### config.mk
export PLATFORM = asap7
export DESIGN_NAME = rv32_writeback_arbiter
export DESIGN_NICKNAME = d
export VERILOG_FILES = /design/src/rtl/rv32_writeback_arbiter.sv
export SDC_FILE = /design/constraint.sdc
export NUM_CORES = 1
export LEC_CHECK = 0
export BUFFER_PORTS_ARGS = -buffer_cell BUFx2_ASAP7_75t_R
export CORE_MARGIN = 1
export CORE_UTILIZATION = 53
export CORNER = BC
export CTS_CLUSTER_DIAMETER = 30
export DETAILED_ROUTE_END_ITERATION = 10
export MAX_ROUTING_LAYER = M5
export PLACE_DENSITY = 0.84
export SYNTH_ARGS = -nofsm -noshare
export SYNTH_HDL_FRONTEND = slang
export SYNTH_SLANG_ARGS = --single-unit
### constraint.sdc
# times in ps, capacitances in fF
create_clock -name clk -period 300 [get_ports clk]
set_input_delay 30 -clock clk [delete_from_list [all_inputs] [get_ports clk]]
set_output_delay 30 -clock clk [all_outputs]
set_load 5 [all_outputs]
### src/rtl/rv32_writeback_arbiter.sv
// Round-robin writeback arbiter that feeds the single register-file write port,
// plus the 32-entry pending-write scoreboard that decode uses for hazard checks.
module rv32_writeback_arbiter #(
    parameter int unsigned NUM_REQ = 3
) (
    input  logic                     clk,
    input  logic                     resetn,
    input  logic [NUM_REQ-1:0]       req_valid,
    input  logic [NUM_REQ-1:0][4:0]  req_rd,
    input  logic [NUM_REQ-1:0][31:0] req_data,
    output logic [NUM_REQ-1:0]       req_ready,
    output logic                     rf_write,
    output logic [4:0]               rf_rw,
    output logic [31:0]              rf_d,
    input  logic                     issue_valid,
    input  logic [4:0]               issue_rd,
    input  logic [4:0]               query_r1,
    input  logic [4:0]               query_r2,
    input  logic                     query_use_r1,
    input  logic                     query_use_r2,
    input  logic [4:0]               query_rd,
    input  logic                     query_use_rd,
    output logic                     hazard_stall,
    output logic [31:0]              busy
);

    localparam int unsigned PW = $clog2(NUM_REQ);

    logic [PW-1:0] ptr;
    logic [PW-1:0] gidx;
    logic [PW-1:0] ptr_next;
    logic          xfer;
    logic [4:0]    sel_rd;
    logic [31:0]   sel_data;
    logic [31:0]   busy_next;
    int unsigned   idx;

    // Search starts at the pointer and wraps; the first valid requester wins.
    always_comb begin
        req_ready = '0;
        xfer      = 1'b0;
        gidx      = '0;
        idx       = 0;
        for (int unsigned k = 0; k < NUM_REQ; k++) begin
            idx = (32'(ptr) + k) % NUM_REQ;
            if (!xfer && req_valid[idx[PW-1:0]]) begin
                xfer = 1'b1;
                gidx = idx[PW-1:0];
            end
        end
        if (!resetn) begin
            xfer = 1'b0;
        end
        if (xfer) begin
            req_ready[gidx] = 1'b1;
        end
    end

    assign sel_rd   = req_rd[gidx];
    assign sel_data = req_data[gidx];
    assign ptr_next = PW'((32'(gidx) + 1) % NUM_REQ);

    // Clear on acceptance first, then set, so a new producer wins a same-cycle collision.
    always_comb begin
        busy_next = busy;
        if (xfer) begin
            busy_next[sel_rd] = 1'b0;
        end
        if (issue_valid && (issue_rd != '0)) begin
            busy_next[issue_rd] = 1'b1;
        end
        busy_next[0] = 1'b0;
    end

    assign hazard_stall = resetn &&
                          ((query_use_r1 && busy[query_r1]) ||
                           (query_use_r2 && busy[query_r2]) ||
                           (query_use_rd && busy[query_rd]));

    always_ff @(posedge clk or negedge resetn) begin
        if (!resetn) begin
            ptr      <= '0;
            rf_write <= 1'b0;
            rf_rw    <= '0;
            rf_d     <= '0;
            busy     <= '0;
        end else begin
            if (xfer) begin
                ptr <= ptr_next;
            end
            // x0 transfers are consumed but never reach the register file.
            rf_write <= xfer && (sel_rd != '0);
            if (xfer && (sel_rd != '0)) begin
                rf_rw <= sel_rd;
                rf_d  <= sel_data;
            end
            busy <= busy_next;
        end
    end

endmodule

==> results.md <==
- Count leader, synth: AO21x1
- Fmax: roughly 3400 MHz
- Finished Core Util: 0.6779
- Die Area: approximately 200 sq um
- Area grow syn2layout: 25.88%
- Sequential-to-total area share from yosys stat: 0.3356
- DRC: 0
- Largest net degree at the start of global routing: 72
- Wire per inst: about 2.0 um
- Post-synth top cells: 137 x AO21x1, 92 x INVx1, 73 x AND2x2
- H-Tree Depth: 3
- Drt total wl: 2085 um
- DP HPWL: 1687 um
- PwrDens: ~20000 nW/um^2
- # diodes: 0
- Placed inst area: a little under 100 sq um
- Seq cells post-synth: 71
- First-pass detailed-route iteration total: 4
- Core area: about 150 sq um
- Cells after synthesis: about 680
- CP startpoint kind: register
- M3 WL: around 970 um
- Die W: ~14 um
- Final setup violating endpoints: 0
- Peak supply drop: approximately 4100 uV
- RSZ-0062 raised after global routing: false
- First-pass GRT wire length: roughly 3300 um
- Cell variety after synth: 33
- Top Layer Used: M5
- M2 WL: roughly 700 um
- Skew-Pair Late Insertion Delay: around 46 ps
- Clk root buf: BUFx4
- CTS tree: built
- Status: completed
- Clock Skew: 2.316 ps
- Worst setup startpoint: ptr[0]
- Top_reg_cell synth: DFFASRHQNx1
- Worst Path Arrival: around 330 ps
- Worst hold path type: input port to register
- Crit path largest cell delay: roughly 46 ps
- Worst reg2reg startpoint: ptr[0]
- Placed insts: just over 1000
- Crit path max-delay cell type: DFFASRHQNx1
- Ports: 214
- Reg2reg end: rf_d[13]
- Vias in the first global route: slightly below 7000
- Antenna Violating Nets Remaining: 0
- Kind of critical path: register to register
- Worst Tran Pin Value: 182.2 ps
- Pins over their slew limit: 0
- Mapped Area: roughly 80 sq um
- Slew headroom: 0.4307
- Share of post-route cells with drive strength above 1: 0.4305
- # clock sinks: between 70 and 80
- Reg2Reg Depth: 9
- Most used cell, CP: AO21x1
- Avg Inst Size Synth: roughly 0.12 sq um
- CTS clk-pin slew, worst paths: ~17 ps
- Max-cap violations: 0
- IO Port Bufs: 212
- CP endpoint kind: register
- Post-synth ARST share: 1.000
- Grt ovf: 0
- Vias per cell: approximately 7
- Worst endpoint required time: around 330 ps
- Hold Fails Final Rpt: 0
- Hold slack: between 1.5 and 2 ps
- All-Layer GR Usage: 0.1607
- Tcrit/Tclk final: 0.9799
- Finished Layout Cells: a little over 1000
- Cell Rows: between 40 and 50
- Yosys warnings: 1
- Min-delay src: issue_rd[1]
- Leakage Power: between 0.05 and 0.06 uW
- Hold Crit Endpoint: busy[31]
- Die Ht: between 10 and 15 um
- Crit path max fanout: 34
- Ranking of synthesized cells by area: DFFASRHQNx1 34%, AO21x1 15%, AND2x2 8.0%
- Initial core utilization: 0.5385
- Fill cell count: 846
- Design area: between 100 and 150 sq um
- DR WL M4: 304 um
- Routability Congestion: about 0.74
- Setup TNS: 0 ps
- Worst reg2reg setup slack: roughly 6 ps
- Total CTS buffers: 9
- Maximum clock insertion buffer count: 2
- Via count: around 7200
- Nets: 1078
- Largest area contributor in the netlist: DFFASRHQNx1
- First DRT Iteration DRCs: roughly 200
- Cells along the critical path: BUFx6f > AO21x1 > AOI221x1 > AO221x1 > OAI22x1 > AND5x2 > BUFx3 > OA21x2 > AO21x1
- Hold depth: 2
- Yosys top cell area share: 0.3356
- Min Tclk post-route: ~290 ps
[cells by family after synthesis]
| kind of cell | after synthesis | synth area share |
|---|---|---|
| AOI/OAI and AO/OA | 281 | 0.3594 |
| buffers and inverters | 135 | 0.09362 |
| DFF | 71 | 0.3356 |
| other | 2 | 0.001091 |
| and+or+nand+nor | 188 | 0.2103 |
[placed cells by master (no fill, tap or decap), types with 4 or more instances in the layout]
cell / instances
AO21x1: 137
BUFx2: 213
NAND2x1: 49
BUFx3: 6
OR4x1: 5
OA211x2: 45
OA21x2: 42
BUFx4: 9
INVx1: 92
DFFASRHQNx1: 71
OAI22x1: 6
OR3x1: 25
AOI21x1: 4
AND3x1: 25
OAI21x1: 31
AO221x1: 4
AND4x1: 4
AND2x2: 73
TIEHIx1: 71
[flip-flops by register name, indices dropped and copies added (netlist names)]
signal and count:
ptr 2, rf_rw 5, busy 31, rf_d 32, rf_write 1
[worst max-delay path by stage]
stage | cells past startpoint | endpoint | slack, ps
6_report | 9 | rf_d[13] | 6
5_1_grt | 9 | rf_d[13] | 0.1
4_1_cts | 5 | req_ready[0] | 6
3_5_place_dp | 8 | rf_d[3] | 19
3_3_place_gp | 8 | rf_d[14] | 25
2_1_floorplan | 9 | rf_d[10] | 34
[metal layers]
metal  vias to the layer above  global-route usage
M7                           -                   -
M6                           0                   -
M5                           0             0.03846
M4                         100             0.05736
M3                         558              0.2407
M2                        3791              0.2688
M1                        2777                   -
[critical path: cells and delay by family (launching register included)]
kind / cells / cell delay [ps]
AOI/OAI and AO/OA: 6 / 131
buffers and inverters: 2 / 48
DFF: 1 / 46
and+or+nand+nor: 1 / 35
[timing repair]
action / 4_1_cts / 5_1_grt
hold buffers: 0 / 1
setup endpoints to repair: 0 / 4
endpoints found under the hold margin: 0 / 1
gates resized for setup: 0 / 2
setup buffers: 0 / 1
[stage by stage]
stage / total power (uW) / setup slack, ps
floorplan: 1441 / 34.19
global placement: 1694 / 24.79
detailed placement: 1704 / 19.45
CTS: 1987 / 6.054
global route: 2054 / 0.1026
finish: 1990 / 6.016
[report_power, final]
part	internal (uW)	leakage, uW	switching, uW	total, uW
Sequential	502	0.00837	117	619
Combinational	476	0.0431	604	1080
Clock	159	0.00170	131	290
[final cells by class]
class                   count  area, sq um  area share
flip-flops and latches     71        26.91      0.2666
well taps                  90        2.624     0.02599
inverters                  93        4.082     0.04043
multi-input cells         469        45.69      0.4526
clock buffers              13        1.793     0.01776
repair buffers            222        16.46      0.1630
tie cells                  72        3.149     0.03119
clock inverters             3       0.2479    0.002455
Note: power is estimated with default switching activity, not from simulation.
